[config.mk]
export PLATFORM = ihp-sg13g2
export DESIGN_NAME = bit_packer_stream_flat
export DESIGN_NICKNAME = d
export VERILOG_FILES = /design/src/rtl/bit_packer_stream_if.sv /design/src/rtl/bit_packer_stream.sv /design/src/flat_wrapper.sv
export SDC_FILE = /design/constraint.sdc
export NUM_CORES = 1
export LEC_CHECK = 0
export BUFFER_PORTS_ARGS = -buffer_cell sg13g2_buf_2
export CORE_AREA = 20 20 104 107
export DETAILED_ROUTE_END_ITERATION = 7
export DIE_AREA = 0 0 124 127
export PLACE_DENSITY = 0.88
export SETUP_SLACK_MARGIN = 0.1
export SLEW_MARGIN = 30
export SYNTH_ARGS = -nofsm -noshare
export SYNTH_HDL_FRONTEND = slang
export SYNTH_SLANG_ARGS = --single-unit
[constraint.sdc]
create_clock -name clk -period 2.1 [get_ports clk]
set_clock_uncertainty 0.15 [all_clocks]
set_input_delay 0.42 -clock clk [delete_from_list [all_inputs] [get_ports clk]]
set_output_delay 0.42 -clock clk [all_outputs]
set_load 0.05 [all_outputs]
[src/rtl/bit_packer_stream_if.sv]
// Beat-in / word-out stream bundle for bit_packer_stream, plus the frame status outputs.
// The slave modport is the packer's view; master is the view of whatever drives and drains it.
interface bit_packer_stream_if #(
   parameter int CHANNELS = 4,
   parameter int WORD_W   = 8
);
   localparam int NB_W = $clog2(WORD_W + 1);

   logic                in_valid;
   logic                in_ready;
   logic [CHANNELS-1:0] in_bits;
   logic                in_last;

   logic                out_valid;
   logic                out_ready;
   logic [WORD_W-1:0]   out_data;
   logic [NB_W-1:0]     out_nbits;
   logic                out_last;

   logic                frame_done;
   logic [15:0]         word_count;

   modport slave (
      input  in_valid, in_bits, in_last, out_ready,
      output in_ready, out_valid, out_data, out_nbits, out_last, frame_done, word_count
   );

   modport master (
      output in_valid, in_bits, in_last, out_ready,
      input  in_ready, out_valid, out_data, out_nbits, out_last, frame_done, word_count
   );
endinterface

[src/rtl/bit_packer_stream.sv]
// Packs CHANNELS-bit binary beats into WORD_W-bit words; in_last flushes a partial word with its bit count.
// A word is visible the cycle after its completing beat; in_ready drops only while a held word waits on out_ready.
module bit_packer_stream #(
   parameter int CHANNELS  = 4,
   parameter int WORD_W    = 8,
   parameter bit MSB_FIRST = 1'b0
) (
   input  logic                 clk,
   input  logic                 reset,
   bit_packer_stream_if.slave   bus
);
   localparam int NB_W = $clog2(WORD_W + 1);
   localparam logic [NB_W-1:0] STEP = NB_W'(CHANNELS);
   localparam logic [NB_W-1:0] FULL = NB_W'(WORD_W);

   generate
      if (CHANNELS < 1 || CHANNELS > 16 || (WORD_W % CHANNELS) != 0) begin : g_bad_params
         $error("bit_packer_stream: CHANNELS must be 1..16 and divide WORD_W");
      end
   endgenerate

   logic [WORD_W-1:0] acc;
   logic [NB_W-1:0]   fill;
   logic [WORD_W-1:0] beat_word;
   logic [WORD_W-1:0] merged;
   logic [NB_W-1:0]   fill_next;

   logic [WORD_W-1:0] out_data_q;
   logic [NB_W-1:0]   out_nbits_q;
   logic              out_valid_q;
   logic              out_last_q;
   logic              frame_done_q;
   logic [15:0]       word_count_q;

   logic in_ready_c;
   logic accept;
   logic complete;
   logic out_xfer;

   // The beat is first laid out as if fill were 0, then shifted into place.
   always_comb begin
      beat_word = '0;
      for (int i = 0; i < CHANNELS; i++) begin
         if (MSB_FIRST)
            beat_word[WORD_W-1-i] = bus.in_bits[i];
         else
            beat_word[i] = bus.in_bits[i];
      end
      if (MSB_FIRST)
         merged = acc | (beat_word >> fill);
      else
         merged = acc | (beat_word << fill);
   end

   assign in_ready_c = !reset && (!out_valid_q || bus.out_ready);
   assign accept     = bus.in_valid && in_ready_c;
   assign fill_next  = fill + STEP;
   assign complete   = (fill_next == FULL) || bus.in_last;
   assign out_xfer   = out_valid_q && bus.out_ready;

   always_ff @(posedge clk or posedge reset) begin
      if (reset) begin
         acc          <= '0;
         fill         <= '0;
         out_data_q   <= '0;
         out_nbits_q  <= '0;
         out_valid_q  <= 1'b0;
         out_last_q   <= 1'b0;
         frame_done_q <= 1'b0;
         word_count_q <= '0;
      end else begin
         if (accept) begin
            if (complete) begin
               out_data_q  <= merged;
               out_nbits_q <= fill_next;
               out_last_q  <= bus.in_last;
               acc         <= '0;
               fill        <= '0;
            end else begin
               acc  <= merged;
               fill <= fill_next;
            end
         end

         // A completing beat in the same cycle as a transfer keeps valid high.
         if (accept && complete)
            out_valid_q <= 1'b1;
         else if (out_xfer)
            out_valid_q <= 1'b0;

         frame_done_q <= out_xfer && out_last_q;

         // The next frame's first word may already transfer while frame_done is high.
         if (frame_done_q)
            word_count_q <= out_xfer ? 16'd1 : 16'd0;
         else if (out_xfer && word_count_q != 16'hFFFF)
            word_count_q <= word_count_q + 16'd1;
      end
   end

   assign bus.in_ready   = in_ready_c;
   assign bus.out_valid  = out_valid_q;
   assign bus.out_data   = out_data_q;
   assign bus.out_nbits  = out_nbits_q;
   assign bus.out_last   = out_last_q;
   assign bus.frame_done = frame_done_q;
   assign bus.word_count = word_count_q;
endmodule

[src/flat_wrapper.sv]
// flat-port wrapper written by rule: the top's interface ports become plain ports
module bit_packer_stream_flat 
#(
   parameter int CHANNELS  = 4,
   parameter int WORD_W    = 8,
   parameter bit MSB_FIRST = 1'b0
)
  (clk, reset, bus_in_valid, bus_in_bits, bus_in_last, bus_out_ready, bus_in_ready, bus_out_valid, bus_out_data, bus_out_nbits, bus_out_last, bus_frame_done, bus_word_count);
  bit_packer_stream_if #(.CHANNELS(CHANNELS), .WORD_W(WORD_W)) bus_i ();
  input  logic clk;
  input  logic reset;
  input wire logic [$bits(bus_i.in_valid)-1:0] bus_in_valid;
  input wire logic [$bits(bus_i.in_bits)-1:0] bus_in_bits;
  input wire logic [$bits(bus_i.in_last)-1:0] bus_in_last;
  input wire logic [$bits(bus_i.out_ready)-1:0] bus_out_ready;
  output wire logic [$bits(bus_i.in_ready)-1:0] bus_in_ready;
  output wire logic [$bits(bus_i.out_valid)-1:0] bus_out_valid;
  output wire logic [$bits(bus_i.out_data)-1:0] bus_out_data;
  output wire logic [$bits(bus_i.out_nbits)-1:0] bus_out_nbits;
  output wire logic [$bits(bus_i.out_last)-1:0] bus_out_last;
  output wire logic [$bits(bus_i.frame_done)-1:0] bus_frame_done;
  output wire logic [$bits(bus_i.word_count)-1:0] bus_word_count;
  assign bus_i.in_valid = bus_in_valid;
  assign bus_i.in_bits = bus_in_bits;
  assign bus_i.in_last = bus_in_last;
  assign bus_i.out_ready = bus_out_ready;
  assign bus_in_ready = bus_i.in_ready;
  assign bus_out_valid = bus_i.out_valid;
  assign bus_out_data = bus_i.out_data;
  assign bus_out_nbits = bus_i.out_nbits;
  assign bus_out_last = bus_i.out_last;
  assign bus_frame_done = bus_i.frame_done;
  assign bus_word_count = bus_i.word_count;
  bit_packer_stream #(.CHANNELS(CHANNELS), .WORD_W(WORD_W), .MSB_FIRST(MSB_FIRST)) u_core (.clk(clk), .reset(reset), .bus(bus_i));
endmodule
[ihp-sg13g2_excerpts/config.mk]
# Some lines of ihp-sg13g2/config.mk
# A value set with ?= is a default, which the design's own settings replace.
export DONT_USE_CELLS += \
sg13g2_lgcp_1 \
sg13g2_sighold \
sg13g2_slgcp_1 \
sg13g2_dfrbp_2
export CORE_MARGIN ?= 17.5
export PLACE_DENSITY ?= 0.65
export MIN_ROUTING_LAYER    ?= Metal2
export MAX_ROUTING_LAYER    ?= Metal5
[ihp-sg13g2_excerpts/tech.lef]
# Some lines of ihp-sg13g2/lef/sg13g2_tech.lef
LAYER Metal2
  TYPE ROUTING ;
  DIRECTION VERTICAL ;
  PITCH 0.48 ;
  WIDTH 0.20 ;
END Metal2
LAYER Metal3
  TYPE ROUTING ;
  DIRECTION HORIZONTAL ;
  PITCH 0.42 ;
  WIDTH 0.20 ;
END Metal3
LAYER Metal4
  TYPE ROUTING ;
  DIRECTION VERTICAL ;
  PITCH 0.48 ;
  WIDTH 0.20 ;
END Metal4
LAYER Metal5
  TYPE ROUTING ;
  DIRECTION HORIZONTAL ;
  PITCH 0.42 ;
  WIDTH 0.20 ;
END Metal5
# Some lines of ihp-sg13g2/lef/sg13g2_stdcell.lef
SITE CoreSite
  CLASS CORE ;
  SIZE 0.48 BY 3.78 ;
END CoreSite
[ihp-sg13g2_excerpts/setRC.tcl]
# Some lines of ihp-sg13g2/setRC.tcl
# Resistance in kohm and capacitance in pF, per um of wire. Final timing uses extracted values instead.
set_layer_rc -layer Metal2 -resistance 2.53519E-03 -capacitance 1.69121E-04
set_layer_rc -layer Metal3 -resistance 1.54329E-03 -capacitance 1.82832E-04
set_layer_rc -layer Metal4 -resistance 6.31424E-04 -capacitance 1.66454E-04
set_layer_rc -layer Metal5 -resistance 6.84051E-04 -capacitance 8.57431E-05
set_wire_rc -signal -resistance 2.07259E-03 -capacitance 1.73072E-04
set_wire_rc -clock -resistance 2.48603E-03 -capacitance 1.44812E-04
[ihp-sg13g2_excerpts/cells.lib]
/* Excerpt of the cell library that the flow read, with its values unchanged. Cells: for some kinds
   of gate, the type with the most total area after synthesis of the first run. Some cells of the
   worst setup path after synthesis of the first run are included. Some of that path's arcs have
   their delay table, with only the index points near the path's slews and loads. Where several
   tables fit an arc's edges, the slowest sets its delay; tables that set no delay on this path are
   left out. Everything else is left out. */
/* ihp-sg13g2/lib/sg13g2_stdcell_typ_1p20V_25C.lib */
library (sg13g2_stdcell_typ_1p20V_25C) {
  delay_model : table_lookup;
  capacitive_load_unit (1,pf);
  leakage_power_unit : "1pW";
  time_unit : "1ns";
  voltage_unit : "1V";
  nom_temperature : 25;
  nom_voltage : 1.2;
  operating_conditions (sg13g2_stdcell_typ_1p20V_25C) {
    process : 1;
    temperature : 25;
    voltage : 1.2;
  }
  lu_table_template (TIMING_DELAY_7x7ds1) {
    variable_1 : input_net_transition;
    variable_2 : total_output_net_capacitance;
  }
  cell (sg13g2_a21oi_1) {
    area : 9.072;
    cell_leakage_power : 114.477;
    pin (Y) {
      direction : "output";
      function : "!((A1*A2)+B1)";
      max_capacitance : 0.3;
    }
    pin (A1) {
      direction : "input";
      capacitance : 0.00301392;
    }
    pin (A2) {
      direction : "input";
      capacitance : 0.00304949;
    }
    pin (B1) {
      direction : "input";
      capacitance : 0.00287829;
    }
  }
  cell (sg13g2_buf_2) {
    area : 9.072;
    pin (X) {
      direction : "output";
      function : "A";
      max_capacitance : 0.6;
      timing () {
        related_pin : "A";
        timing_sense : positive_unate;
        timing_type : combinational;
        cell_rise (TIMING_DELAY_7x7ds1) {
          index_1 ("0.174, 0.3294, 0.6408");
          index_2 ("0.001, 0.0468");
          values ( \
            "0.117733, 0.190429", \
            "0.152792, 0.229717", \
            "0.200937, 0.287749" \
          );
        }
      }
    }
    pin (A) {
      direction : "input";
      capacitance : 0.00261926;
    }
  }
  cell (sg13g2_dfrbpq_1) {
    area : 48.9888;
    cell_leakage_power : 510.516;
    pin (Q) {
      direction : "output";
      function : "IQ";
      max_capacitance : 0.3;
    }
    pin (CLK) {
      direction : "input";
      capacitance : 0.00276968;
    }
    pin (D) {
      direction : "input";
      capacitance : 0.00141962;
    }
    pin (RESET_B) {
      direction : "input";
      capacitance : 0.00508666;
    }
    ff (IQ,IQN) {
      clear : "RESET_B'";
      clocked_on : "CLK";
      next_state : "D";
    }
  }
  cell (sg13g2_inv_1) {
    area : 5.4432;
    pin (Y) {
      direction : "output";
      function : "!(A)";
      max_capacitance : 0.3;
      timing () {
        related_pin : "A";
        timing_sense : negative_unate;
        timing_type : combinational;
        cell_rise (TIMING_DELAY_7x7ds1) {
          index_1 ("0.0186, 0.0966");
          index_2 ("0.108, 0.18, 0.3");
          values ( \
            "0.318905, 0.518173, 0.849492", \
            "0.363448, 0.563548, 0.894211" \
          );
        }
      }
    }
    pin (A) {
      direction : "input";
      capacitance : 0.00286745;
    }
  }
  cell (sg13g2_mux2_1) {
    area : 18.144;
    cell_leakage_power : 246.339;
    pin (X) {
      direction : "output";
      function : "(!S*A0)+(S*A1)";
      max_capacitance : 0.3;
      timing () {
        related_pin : "S";
        timing_sense : negative_unate;
        timing_type : combinational;
        when : "(A0 * !A1)";
        cell_fall (TIMING_DELAY_7x7ds1) {
          index_1 ("0.0186, 0.0966");
          index_2 ("0.001, 0.0234, 0.039");
          values ( \
            "0.138607, 0.204684, 0.240811", \
            "0.171992, 0.237997, 0.274246" \
          );
        }
      }
    }
    pin (A0) {
      direction : "input";
      capacitance : 0.00278055;
    }
    pin (A1) {
      direction : "input";
      capacitance : 0.00288461;
    }
    pin (S) {
      direction : "input";
      capacitance : 0.00505031;
    }
  }
  cell (sg13g2_nand3_1) {
    area : 9.072;
    pin (Y) {
      direction : "output";
      function : "!(A*B*C)";
      max_capacitance : 0.3;
      timing () {
        related_pin : "A";
        timing_sense : negative_unate;
        timing_type : combinational;
        cell_fall (TIMING_DELAY_7x7ds1) {
          index_1 ("0.3294, 0.6408, 1.263");
          index_2 ("0.001, 0.0234, 0.039");
          values ( \
            "0.108146, 0.311207, 0.416124", \
            "0.140848, 0.401689, 0.527262", \
            "0.187646, 0.531913, 0.692326" \
          );
        }
      }
    }
    pin (A) {
      direction : "input";
      capacitance : 0.00287977;
    }
    pin (B) {
      direction : "input";
      capacitance : 0.00300949;
    }
    pin (C) {
      direction : "input";
      capacitance : 0.00297917;
    }
  }
  cell (sg13g2_nor2_2) {
    area : 10.8864;
    pin (Y) {
      direction : "output";
      function : "!(A+B)";
      max_capacitance : 0.3;
      timing () {
        related_pin : "A";
        timing_sense : negative_unate;
        timing_type : combinational;
        cell_rise (TIMING_DELAY_7x7ds1) {
          index_1 ("0.0186, 0.0966");
          index_2 ("0.0234, 0.039, 0.0648");
          values ( \
            "0.106203, 0.15156, 0.226241", \
            "0.136898, 0.183051, 0.258155" \
          );
        }
      }
    }
    pin (A) {
      direction : "input";
      capacitance : 0.00580332;
    }
    pin (B) {
      direction : "input";
      capacitance : 0.00560432;
    }
  }
}
# ---- After elaboration in Yosys (flattened, before gate mapping)
# Cells that the tools add are included.
dict set report totals {
  regBits 43
  inputBits 9
  output_inout_bits 32
  elab_cells 34
}
dict set report classes {
  add_sub_neg 2
  eq_ne 2
  shift 1
  mux 7
  bitwise_logic 1
  reduce_logical 13
}
# op count
set ops {}
lappend ops {{$mux W16} 2}
lappend ops {{$add A16 B1 Y16 const B} 1}
lappend ops {{$ne A16 B16 Y1 const B} 1}
lappend ops {{$mux W8} 1}
lappend ops {{$or A8 B8 Y8} 1}
lappend ops {{$shl A4 B4 Y8} 1}
lappend ops {{$logic_and A1 B1 Y1} 6}
lappend ops {{$add A4 B3 Y4 const B} 1}
lappend ops {{$eq A4 B4 Y1 const B} 1}
lappend ops {{$mux W4} 1}
lappend ops {{$reduce_bool A2 Y1} 2}
lappend ops {{$mux W1} 3}
lappend ops {{$logic_not A1 Y1} 2}
lappend ops {{$logic_or A1 B1 Y1} 2}
lappend ops {{$reduce_and A2 Y1} 1}

# ---- Logic depth before layout (Yosys ltp)
# Gate-level depths: netlist of the first run.
dict set report logic_depth {
  ltp_word 6
  ltp_mapped 6
  depth_no_buf 4
}

# ---- Worst setup path after synthesis of the first run
# Ideal clock, no wire load.
dict set report synth_path {
  path_kind {input to register}
  from {in reset}
  to {reg u_core.out_data_q[5], in the netlist u_core.bus.out_data[5]}
  setup_time_ps 123
  arrival_time_ps 1820
  required_time_ps 1827
  setup_slack_ps 6
  stages 6
  path_buffers 2
  cell_sequence {inv_1 nand3_1 buf_2 nor2_2 buf_2 mux2_1}
}
dict set report synth_between {
  elab_chain_cells 4
}
# element line_no
set synth_lines {}
lappend synth_lines {{start: declaration} flat_wrapper.sv:11} ;# input logic reset;
lappend synth_lines {{$logic_not A1 Y1} bit_packer_stream.sv:55} ;# assign in_ready_c = !reset && (!out_valid_q || bus.out_ready);
lappend synth_lines {{$logic_and A1 B1 Y1} bit_packer_stream.sv:55}
lappend synth_lines {{$logic_and A1 B1 Y1} bit_packer_stream.sv:56} ;# assign accept = bus.in_valid && in_ready_c;
lappend synth_lines {{$reduce_and A2 Y1 (no source line)} --}
lappend synth_lines {{end signal: assignment} bit_packer_stream.sv:74} ;# out_data_q <= merged;
lappend synth_lines {{end: declaration} bit_packer_stream.sv:28} ;# logic [WORD_W-1:0] out_data_q;
# Every way passes these cells.
# A chain may end at the register's enable or synchronous reset.

# ---- Worst setup path in the final report of the first run
dict set report layout_path {
  from {reg u_core.word_count_q[2], in the netlist u_core.bus.word_count[2]}
  to {reg u_core.word_count_q[7], in the netlist u_core.bus.word_count[7]}
}
dict set report layout_between {
  elab_chain_cells 3
  elab_cells_between_ends 6
  cone_classes {1 x add/sub; 1 x eq/ne; 2 x mux; 2 x reduce/logical}
}
# element line_no
set layout_lines {}
lappend layout_lines {{start: declaration} bit_packer_stream.sv:33} ;# logic [15:0] word_count_q;
lappend layout_lines {{start signal: assignment} bit_packer_stream.sv:95} ;# word_count_q <= out_xfer ? 16'd1 : 16'd0;
lappend layout_lines {{start signal: assignment} bit_packer_stream.sv:97} ;# word_count_q <= word_count_q + 16'd1;
lappend layout_lines {{$add A16 B1 Y16 or $ne A16 B16 Y1 (tied branches)} {bit_packer_stream.sv:97, bit_packer_stream.sv:96}}
lappend layout_lines {{$mux W16 or $logic_and A1 B1 Y1 (tied branches)} bit_packer_stream.sv:96} ;# else if (out_xfer && word_count_q != 16'hFFFF)
lappend layout_lines {{$mux W16 or $reduce_bool A2 Y1 (tied branches)} --}
# Parallel ways exist; a longest one is shown, timed or not. The select of a mux whose other input is x is not followed.

# ---- The excerpt's cells in the synthesized netlist of the first run
# lib_cell count total_area_um2
set synth_cells_by_type {}
lappend synth_cells_by_type {dfrbpq_1 39 1910.6}
lappend synth_cells_by_type {mux2_1 12 217.7}
lappend synth_cells_by_type {a21oi_1 16 145.2}
lappend synth_cells_by_type {inv_1 9 49.0}
lappend synth_cells_by_type {nand3_1 3 27.2}
lappend synth_cells_by_type {buf_2 2 18.1}
lappend synth_cells_by_type {nor2_2 1 10.9}
lappend synth_cells_by_type {{other types (21)} 99 978.0}
lappend synth_cells_by_type {{all cells} 181 3356.6}

# ---- Slew, load and delay along the worst setup path after synthesis of the first run
# Ideal clock, no wire load.
dict set report synth_path_start {
  path_kind {input to register}
  input_arrival_ns 0.4200
}
# lib_cell arc edge_in_out input_slew_ns load_pF arc_delay_ns t_out_ns
set synth_arcs {}
lappend synth_arcs {inv_1 A->Y fall->rise 0.0000 0.2017 0.5672 0.9872}
lappend synth_arcs {nand3_1 A->Y rise->fall 0.8166 0.0026 0.1741 1.1613}
lappend synth_arcs {buf_2 A->X fall->fall 0.1497 0.0301 0.1544 1.3157}
lappend synth_arcs {nor2_2 A->Y fall->rise 0.0609 0.0383 0.1667 1.4824}
lappend synth_arcs {buf_2 A->X rise->rise 0.1746 0.0342 0.1706 1.6530}
lappend synth_arcs {mux2_1 S->X rise->fall 0.0828 0.0014 0.1674 1.8204}
dict set report synth_path_end {
  arrival_time_ns 1.8204
  required_time_ns 1.8266
  setup_slack_ns 0.0062
}

==> results of run 1 <==
## stage by stage
stage	power [mW]	hold slack (ns)	instance area, um2	setup WS, ns	instances
after floorplan	1.56	0.106	3370	0.342	182
after global placement	1.70	0.114	3740	0.531	225
after detailed placement	1.71	0.119	3740	0.509	225
after CTS	2.02	0.132	3880	0.591	235
after global routing	2.09	0.143	3880	0.483	235
final	2.01	0.130	3880	0.585	235
## metal layers
| layer | vias up | part of all wire | track usage |
|---|---|---|---|
| Metal1 | 775 | - | - |
| Metal2 | 619 | 0.54 | 0.134 |
| Metal3 | 10 | 0.46 | 0.0849 |
| Metal4 | 0 | 0.0033 | 0 |
| Metal5 | - | 0 | 0 |
## cell usage after synthesis
master and number:
tielo 1, nor2_1 18, nor4_1 3, inv_1 9, nor2b_2 1, nor2b_1 11, nand3b_1 1, or2_1 1
a21o_1 8, nand2b_1 2, and2_1 4, buf_2 2, mux2_1 12, nor3_1 4, or3_1 4, nand4_1 9
and3_1 2, and4_1 2, nor2_2 1, dfrbpq_1 39, mux2_2 1, or3_2 1, nand2_1 4, nand3_1 3
buf_1 6, o21ai_1 14, a21oi_1 16, nor4_2 2
## layout make-up
class,count,area (um2),area share
tie cells,2,14.5,0.00374
clock buffers,9,131,0.0337
repair buffers,51,439,0.113
clock inverters,1,5.44,0.00140
multi-input cells,124,1330,0.342
inverters,9,50.8,0.0131
flip-flops and latches,39,1910,0.493
## registers in the layout (all words and copies together), names as in the netlist
register / count
u_core.bus.out_valid: 1
u_core.acc: 8
u_core.fill: 2
u_core.bus.word_count: 16
u_core.bus.out_data: 8
u_core.bus.frame_done: 1
u_core.bus.out_nbits: 2
u_core.bus.out_last: 1
## kinds of logic (layout without fill, tap and decap cells)
group / Yosys count / in the layout / synth area share
other: 1 / 2 / 0.00216
AND/OR/NAND/NOR: 73 / 73 / 0.214
AO/OA/AOI/OAI: 38 / 38 / 0.111
multiplexers: 13 / 13 / 0.0708
flip-flops: 39 / 39 / 0.569
buffers and inverters: 17 / 70 / 0.0330
## power by group through the flow
stage | sequential (mW) | clock [mW] | combinational, mW
detailed placement | 1.26 | 0 | 0.447
global placement | 1.26 | 0 | 0.441
floorplan | 1.43 | 0 | 0.134
finish | 1.25 | 0.317 | 0.441
global route | 1.26 | 0.357 | 0.470
CTS | 1.25 | 0.324 | 0.448
## worst max-delay path by stage
stage | start | end | slack (ns) | cells after the start
global placement | reset | u_core.bus.out_data[2]$_DFFE_PP0P_ | 0.53 | 6
global route | u_core.bus.word_count[2]$_DFFE_PP0P_ | u_core.bus.word_count[7]$_DFFE_PP0P_ | 0.48 | 4
finish | u_core.bus.word_count[2]$_DFFE_PP0P_ | u_core.bus.word_count[7]$_DFFE_PP0P_ | 0.58 | 4
CTS | u_core.bus.word_count[1]$_DFFE_PP0P_ | u_core.bus.word_count[7]$_DFFE_PP0P_ | 0.59 | 4
floorplan | reset | u_core.bus.out_data[5]$_DFFE_PP0P_ | 0.34 | 6
detailed placement | reset | u_core.bus.out_data[6]$_DFFE_PP0P_ | 0.51 | 6
## critical path, stage by stage (launching register included)
cell and delay (ns):
dfrbpq_1 0.24, nand4_1 0.32, nor2_1 0.31, and3_1 0.21, mux2_2 0.18
==> impl_results.md, run 1 <==
* Status: completed
* FF+latch count, synth at 39
* Worst Path Arrival at ~1.5 ns
* CTS-repair resized insts at 0
* Final Hold Fails at 0
* Vias in the first global route at between 1000 and 1500
* # Taps at 0
* Fin. max-slew vios at 0
* Die area at about 16000 um2
* Slew HR at 0.839
* Post-Synthesis Cells at 181
* Final net count at between 200 and 250
* Distinct cells, synth at 28
* Leading cell type in the layout, fill and taps excluded: dfrbpq_1
* Vias per cell at between 5 and 6
* CTS Buffer Depth at 2
* Sw Share at 0.260
* CP Max Fanout at 6
* Num ports at 41
* Unrepaired setup endpoints after global routing: false
* Antenna diode count at 0
* DR WL Metal3 at between 2000 and 3000 um
* Min-Delay Endpoint: u_core.acc[4]$_DFFE_PP0P_
* Gpl congestion at a little over 0.5
* Core area at a little under 7000 um2
* Initial DRC Count at 52
* Die width at 124 um
* Dpl hpwl at 4560 um
* Crit path kind: flip-flop to flip-flop
* Clk slew on worst S/H paths at 0.04 ns
* Remaining antenna violation count at 0
* Startpoint types: flip-flop
* Vias at 1404
* Setup TNS at 0 ns
* FF-to-FF path depth at 4
* Initial Utilization at 0.483
* Final setup fails at 0
* Post-Syn Area at between 3000 and 4000 um2
* Number of cells on the worst hold path at 1
* Sequential element share of the synthesized area at 0.569
* Wl on Metal2 at 3110 um
* Global route total overflow at 0
* Worst EP required at between 2 and 2.5 ns
* Static Leak at about 210 nW
* Worst hold path class: flip-flop to flip-flop
* Metal4 WL at 19 um
* Clock sink count at 39
* Area leader, netlist: dfrbpq_1
* H-tree depth reported by CTS at 3
* VDD IR max at 6.07 mV
* P_int at ~1.5 mW
* Largest net degree at the start of global routing at 9
* Reg-to-reg endpoint: u_core.bus.word_count[7]$_DFFE_PP0P_
* Syn Area/Cell at 18.5 um2
* Max-fanout violation count at 0
* Worst reg2reg setup slack at between 0.5 and 0.6 ns
* Power per Cell Area at around 520 nW/um2
* Max Cap Viol at 0
* Layout cell share with drive strength beyond 1 at 0.230
* Area growth, synth to finish at 15.6%
* First drt pass iteration count at 4
* Number of buffer cells added on primary ports at 38
* Total Routed Length at ~5800 um
* Core Util, Final at 0.559
* Crit share post-route at 0.721
* Die height at between 100 and 150 um
* Fillers at between 300 and 400
* Global Route Usage Sum at 0.0531
* CTS root buffer: buf_4
* Max frequency at between 600 and 700 MHz
* Num rows at 22
* Clk pwr share at 0.158
* Ys Warns at 1
* Combinational Power Share at 0.220
* Flop pwr share at 0.622
* Net Switching at approximately 0.52 mW
* Most frequent cells in the layout: dfrbpq_1, buf_2, nor2_1, a21oi_1, o21ai_1
* CTS Hold Buffers Added at 0
* Share of the synthesized area in the top cell type at 0.569
* R2R Path Start: u_core.bus.word_count[2]$_DFFE_PP0P_
* First-pass GRT wire length at approximately 9200 um
* Hold path startpoint: u_core.acc[4]$_DFFE_PP0P_
* Clock buffer count from CTS at 9
* Ranking of synthesized cells by area: dfrbpq_1, mux2_1, a21oi_1
* Postcts setup bufs at 0
* CTS tree: built
* Detail-routed net length per standard cell at about 25 um
* Worst skew pair latency at roughly 0.22 ns
* DR DRC count at 0
* Fin crit period at 1.52 ns
* Initial antenna violation count at 0
* Worst-margin pin slew at between 0.4 and 0.5 ns
* CP Capture Type: flip-flop
Note: power is estimated with default switching activity, not from simulation.
==> run 2, diff against run 1 <==
--- a/config.mk
+++ b/config.mk
@@ -6,10 +6,10 @@
 export NUM_CORES = 1
 export LEC_CHECK = 0
 export BUFFER_PORTS_ARGS = -buffer_cell sg13g2_buf_2
-export CORE_AREA = 20 20 104 107
+export CORE_AREA = 20 20 103 106
 export DETAILED_ROUTE_END_ITERATION = 7
-export DIE_AREA = 0 0 124 127
-export PLACE_DENSITY = 0.88
+export DIE_AREA = 0 0 123 126
+export PLACE_DENSITY = 0.86
 export SETUP_SLACK_MARGIN = 0.1
 export SLEW_MARGIN = 30
 export SYNTH_ARGS = -nofsm -noshare
==> constraint.sdc (replaced) <==
create_clock -name clk -period 1.4 [get_ports clk]
set_clock_uncertainty 0.15 [all_clocks]
set_input_delay 0.28 -clock clk [delete_from_list [all_inputs] [get_ports clk]]
set_output_delay 0.28 -clock clk [all_outputs]
set_load 0.05 [all_outputs]
==> impl_results.md, run 2 (same netlist as run 1, synthesis figures left out) <==
* Status: completed
* VDD IR max at between 5 and 6 mV
* Final setup fails at 0
* First drt pass iteration count at 4
* Total Routed Length at ~6700 um
* PnR worst setup slack at around 0.13 ns
* Area growth, synth to finish at 23.2%
* Critical-path top delay cell: dfrbpq_2
* Initial antenna violation count at 0
* CTS root buffer: buf_4
* Initial Utilization at 0.489
* Crit path cell chain: nand4_1, buf_2, nor4_2, buf_2, nand4_1, a21oi_1
* Unrepaired setup endpoints after global routing: true
* Gpl congestion at about 0.53
* Crit share post-route at 0.910
* Antenna diode count at 0
* Worst Path Arrival at ~1.2 ns
* Startpoint types: flip-flop
* Most frequent cells in the layout: buf_2, buf_1, dfrbpq_1, nor2_1, a21oi_1
* Final net count at roughly 270
* Max-fanout violation count at 0
* Die area at 15500 um2
* CP Capture Type: flip-flop
* Static Leak at between 150 and 200 nW
* Wl on Metal2 at 3590 um
* R2R Path Start: u_core.bus.word_count[1]$_DFFE_PP0P_
* Register area at 1930 um2
* Initial DRC Count at 93
* CP max stage delay at approximately 0.21 ns
* Vias at 1612
* Remaining antenna violation count at 0
* Fillers at about 360
* Setup TNS at 0 ns
* # Taps at 0
* DR WL Metal3 at 2910 um
* Global route total overflow at 0
* CP Max Fanout at 5
* Slew HR at 0.861
* Max frequency at roughly 800 MHz
* Vias per cell at just over 6
* CTS Hold Buffers Added at 0
* Final Hold Fails at 0
* Die height at 126 um
* CTS tree: built
* Hold path startpoint: bus_in_bits[0]
* Max FFs per register at 16
* Worst hold path class: input pin to flip-flop
* Core area at between 6000 and 7000 um2
* Largest net degree at the start of global routing at 9
* Number of buffer cells added on primary ports at 38
* Max Cap Viol at 0
* Metal4 WL at 175 um
* Die width at about 120 um
* Crit path kind: flip-flop to flip-flop
* Fin crit period at 1.27 ns
* Num ports at between 40 and 50
* DR DRC count at 0
* Clock sink count at 39
* Clk slew on worst S/H paths at approximately 0.04 ns
* CTS Buffer Depth at 2
* H-tree depth reported by CTS at 3
* Worst skew pair latency at ~0.22 ns
* Global Route Usage Sum at 0.0589
* Num rows at 22
* Critical path's top delay family: simple AND/OR/NAND/NOR gates
* Detail-routed net length per standard cell at between 20 and 30 um
* Multi-input logic area at around 1300 um2
* Power per Cell Area at approximately 770 nW/um2
* Fin. max-slew vios at 0
* Setup crit start: u_core.bus.word_count[1]$_DFFE_PP0P_
* First-pass GRT wire length at 10100 um
* Worst Path Buf+Inv at 2
* Vias in the first global route at about 1600
* Layout cell share with drive strength beyond 1 at 0.278
* Leading cell type in the layout, fill and taps excluded: buf_2
* Worst-margin pin slew at 0.349 ns
* Clock buffer count from CTS at 9
* Worst EP required at 1.35 ns
* Dpl hpwl at slightly below 5000 um
* Setup WS pre-CTS at between 0.1 and 0.15 ns
-- run 2: changes by cell type in the layout (fill, tap and decap cells not counted), moves of 5 or more --
cell / before / now
dfrbpq_1: 39 / 27
buf_2: 38 / 43
buf_1: 13 / 35
dfrbpq_2: 0 / 12
-- run 2: power by group --
group / switching [mW] / total [mW] / internal (mW)
clock network: 0.256 / 0.542 / 0.286
registers: 0.0934 / 1.88 / 1.78
logic: 0.491 / 0.748 / 0.257
total: 0.840 / 3.17 / 2.33
-- run 2: final timing paths --
check	end	slack [ns]	cells past startpoint
worst max-delay path	u_core.bus.word_count[13]$_DFFE_PP0P_	0.13	6
worst min-delay path	u_core.acc[0]$_DFFE_PP0P_	0.10	3
worst max register to register	u_core.bus.word_count[13]$_DFFE_PP0P_	0.13	6
worst min register to register	u_core.acc[5]$_DFFE_PP0P_	0.13	1
max in group asynchronous	u_core.bus.word_count[13]$_DFFE_PP0P_	0.45	4
min in group asynchronous	u_core.bus.word_count[5]$_DFFE_PP0P_	0.35	3
-- run 2: metal layers --
metal / track usage / part of all wire / up-vias
Metal2: 0.156 / 0.54 / 752
Metal4: 0 / 0.026 / 2
Metal5: 0 / 0.00075 / -
Metal3: 0.0892 / 0.44 / 36
Metal1: - / - / 822
-- run 2: area by class of cell --
cell class / count / share of cell area
sequential: 39 / 0.467
clock buffer: 15 / 0.0421
clock inverter: 1 / 0.00132
multi-input combinational: 124 / 0.322
tie: 2 / 0.00351
inverter: 9 / 0.0149
timing repair buffer: 73 / 0.149
-- run 2: repair_timing --
action                                  4_1_cts  5_1_grt
gates resized for setup                       0        6
setup buffers                                 0       14
endpoints found under the setup margin        0       12
-- run 2: worst min-delay path, stage by stage --
cell,delay (ns)
buf_2,0.07
a21oi_1,0.07
nor2_1,0.03
-- run 2: per-stage QoR --
stage | utilization | std cells | hold WS (ns) | power (mW) | area (um2)
after CTS | 0.585 | 249 | 0.0911 | 3.12 | 4020
after floorplan | - | 182 | 0.105 | 2.36 | 3420
final | 0.602 | 263 | 0.105 | 3.17 | 4140
after detailed placement | 0.559 | 233 | 0.120 | 2.58 | 3840
after global routing | 0.602 | 263 | 0.0910 | 3.29 | 4140
after global placement | 0.559 | 233 | 0.115 | 2.56 | 3840
==> run 3, diff against run 2 <==
--- a/config.mk
+++ b/config.mk
@@ -6,10 +6,10 @@
 export NUM_CORES = 1
 export LEC_CHECK = 0
 export BUFFER_PORTS_ARGS = -buffer_cell sg13g2_buf_2
-export CORE_AREA = 20 20 103 106
+export CORE_AREA = 18 18 101 104
 export DETAILED_ROUTE_END_ITERATION = 7
-export DIE_AREA = 0 0 123 126
-export PLACE_DENSITY = 0.86
+export DIE_AREA = 0 0 119 122
+export PLACE_DENSITY = 0.72
 export SETUP_SLACK_MARGIN = 0.1
 export SLEW_MARGIN = 30
 export SYNTH_ARGS = -nofsm -noshare
==> impl_results.md, run 3 (same netlist as run 1, synthesis figures left out) <==
* Worst skew pair latency at approximately 0.23 ns
* Final net count at 252
* Dpl hpwl at roughly 4600 um
* Clock buffer count from CTS at 9
* Die height at 122 um
* Wl on Metal2 at 3340 um
* Max frequency at around 800 MHz
* CTS Hold Buffers Added at 0
* Die width at approximately 120 um
* Max FFs per register at 16
* DR WL Metal3 at 2480 um
* Max-fanout violation count at 0
* Clock sink count at 39
* Global Route Usage Sum at 0.0627
* Flop pwr share at 0.608
* First drt pass iteration count at 5
* CP max stage delay at 0.21 ns
* Die area at 14500 um2
* Vias per cell at 5.99
* Area growth, synth to finish at 19.9%
* Initial DRC Count at 51
* Final Hold Fails at 0
* First-pass GRT wire length at between 9000 and 10000 um
* Power per Cell Area at 768 nW/um2
* Tot Pwr at 3.09 mW
* Remaining antenna violation count at 0
* VDD IR max at 11.7 mV
* Max Cap Viol at 0
* Num rows at 22
* Initial antenna violation count at 0
* Fin. max-slew vios at 0
* Final Instance Count excl. Fillers at 248
* Vias at about 1500
* Largest net degree at the start of global routing at 9
* Core Util, Final at 0.586
* Final setup fails at 0
* Worst hold path class: input pin to flip-flop
* Unrepaired setup endpoints after global routing: true
* Layout cell share with drive strength beyond 1 at 0.294
* Startpoint types: flip-flop
* Worst Path Arrival at ~1.2 ns
* Status: completed
* Net Switching at roughly 0.8 mW
* Setup WS pre-CTS at around 0.1 ns
* Number of cells on the worst hold path at 3
* Total Routed Length at 5950 um
* Gpl congestion at between 0.4 and 0.5
* Antenna diode count at 0
* CP Capture Type: flip-flop
* H-tree depth reported by CTS at 3
* Detail-routed net length per standard cell at about 24 um
* Dpl cells at approximately 230
* PnR worst setup slack at ~0.17 ns
* Static Leak at between 150 and 200 nW
* Worst EP required at 1.37 ns
* P_int at approximately 2.3 mW
* Metal4 WL at around 130 um
* Worst Path Buf+Inv at 1
* CP dominant cell by count: nand4_1
* Slew HR at 0.898
* Num ports at a little over 40
* DR DRC count at 0
* Critical-path top delay cell: dfrbpq_2
* Highest routed layer: Metal4
* Combinational Power Share at 0.217
* Crit path kind: flip-flop to flip-flop
* Fin crit period at roughly 1.2 ns
* Crit path cell chain: nand4_1, buf_1, nor4_2, nand4_1, mux2_1
* Core area at ~6900 um2
* Setup TNS at 0 ns
* Worst-margin pin slew at around 0.26 ns
* FF-to-FF path depth at 5
* CTS Buffer Depth at 2
* CTS tree: built
* CTS root buffer: buf_4
* Worst path depth at 5
* Leading cell type in the layout, fill and taps excluded: buf_2
* Clk slew on worst S/H paths at 0.05 ns
* Crit share post-route at 0.876
* Global route total overflow at 0
* Number of buffer cells added on primary ports at 38
* CP Max Fanout at 5
* Most frequent cells in the layout: buf_2, dfrbpq_1, buf_1, nor2_1, a21oi_1
* # Taps at 0
* Sw Share at 0.259
* Critical path's top delay family: simple AND/OR/NAND/NOR gates
* Vias in the first global route at roughly 1500
* Clk pwr share at 0.175
* Initial Utilization at 0.489
## run 3: final timing paths
path                                                            from                                    end  slack [ns]
max in group asynchronous                                      reset   u_core.bus.word_count[3]$_DFFE_PP0P_        0.49
min in group asynchronous                                      reset              u_core.acc[4]$_DFFE_PP0P_        0.14
worst max register to register  u_core.bus.word_count[8]$_DFFE_PP0P_  u_core.bus.word_count[12]$_DFFE_PP0P_        0.17
worst min-delay path                                  bus_in_bits[0]              u_core.acc[0]$_DFFE_PP0P_         0.1
worst min register to register             u_core.acc[5]$_DFFE_PP0P_              u_core.acc[5]$_DFFE_PP0P_        0.13
worst max-delay path            u_core.bus.word_count[8]$_DFFE_PP0P_  u_core.bus.word_count[12]$_DFFE_PP0P_        0.17
## run 3: repair_timing
action                                  4_1_cts  5_1_grt
pin swaps                                     1        0
resized for setup                             1        2
endpoints found under the setup margin        3        7
setup buffers                                 1        0
## run 3: layer usage
layer   up-vias  global-route usage
Metal1      796                   -
Metal5        -                   0
Metal2      661               0.170
Metal4        0                   0
Metal3       28              0.0919
## run 3: layout make-up
| type | instances | area, um2 |
|---|---|---|
| tie | 2 | 14.5 |
| clock inverter | 1 | 5.44 |
| timing repair buffer | 58 | 506 |
| fill | 385 | 2840 |
| sequential | 39 | 1930 |
| multi-input combinational | 124 | 1330 |
| inverter | 9 | 61.7 |
| clock buffer | 15 | 174 |
## run 3: per-stage QoR
stage | hold slack (ns) | cell area [um2]
CTS | 0.0817 | 4020
floorplan | 0.105 | 3420
detailed placement | 0.120 | 3830
global placement | 0.119 | 3830
finish | 0.0951 | 4030
global route | 0.0783 | 4030
## run 3: worst register-to-register path: cells and delay by family (launching register included)
family	cells	stage delay, ns
AND/OR/NAND/NOR	3	0.48
flip-flops	1	0.21
multiplexers	1	0.15
buffers and inverters	1	0.14
## run 3: power by group through the flow
stage	Clock [mW]	Combinational (mW)	Sequential [mW]
floorplan	0	0.206	2.15
global placement	0	0.676	1.89
detailed placement	0	0.681	1.90
CTS	0.560	0.685	1.88
global route	0.618	0.719	1.90
finish	0.541	0.672	1.88
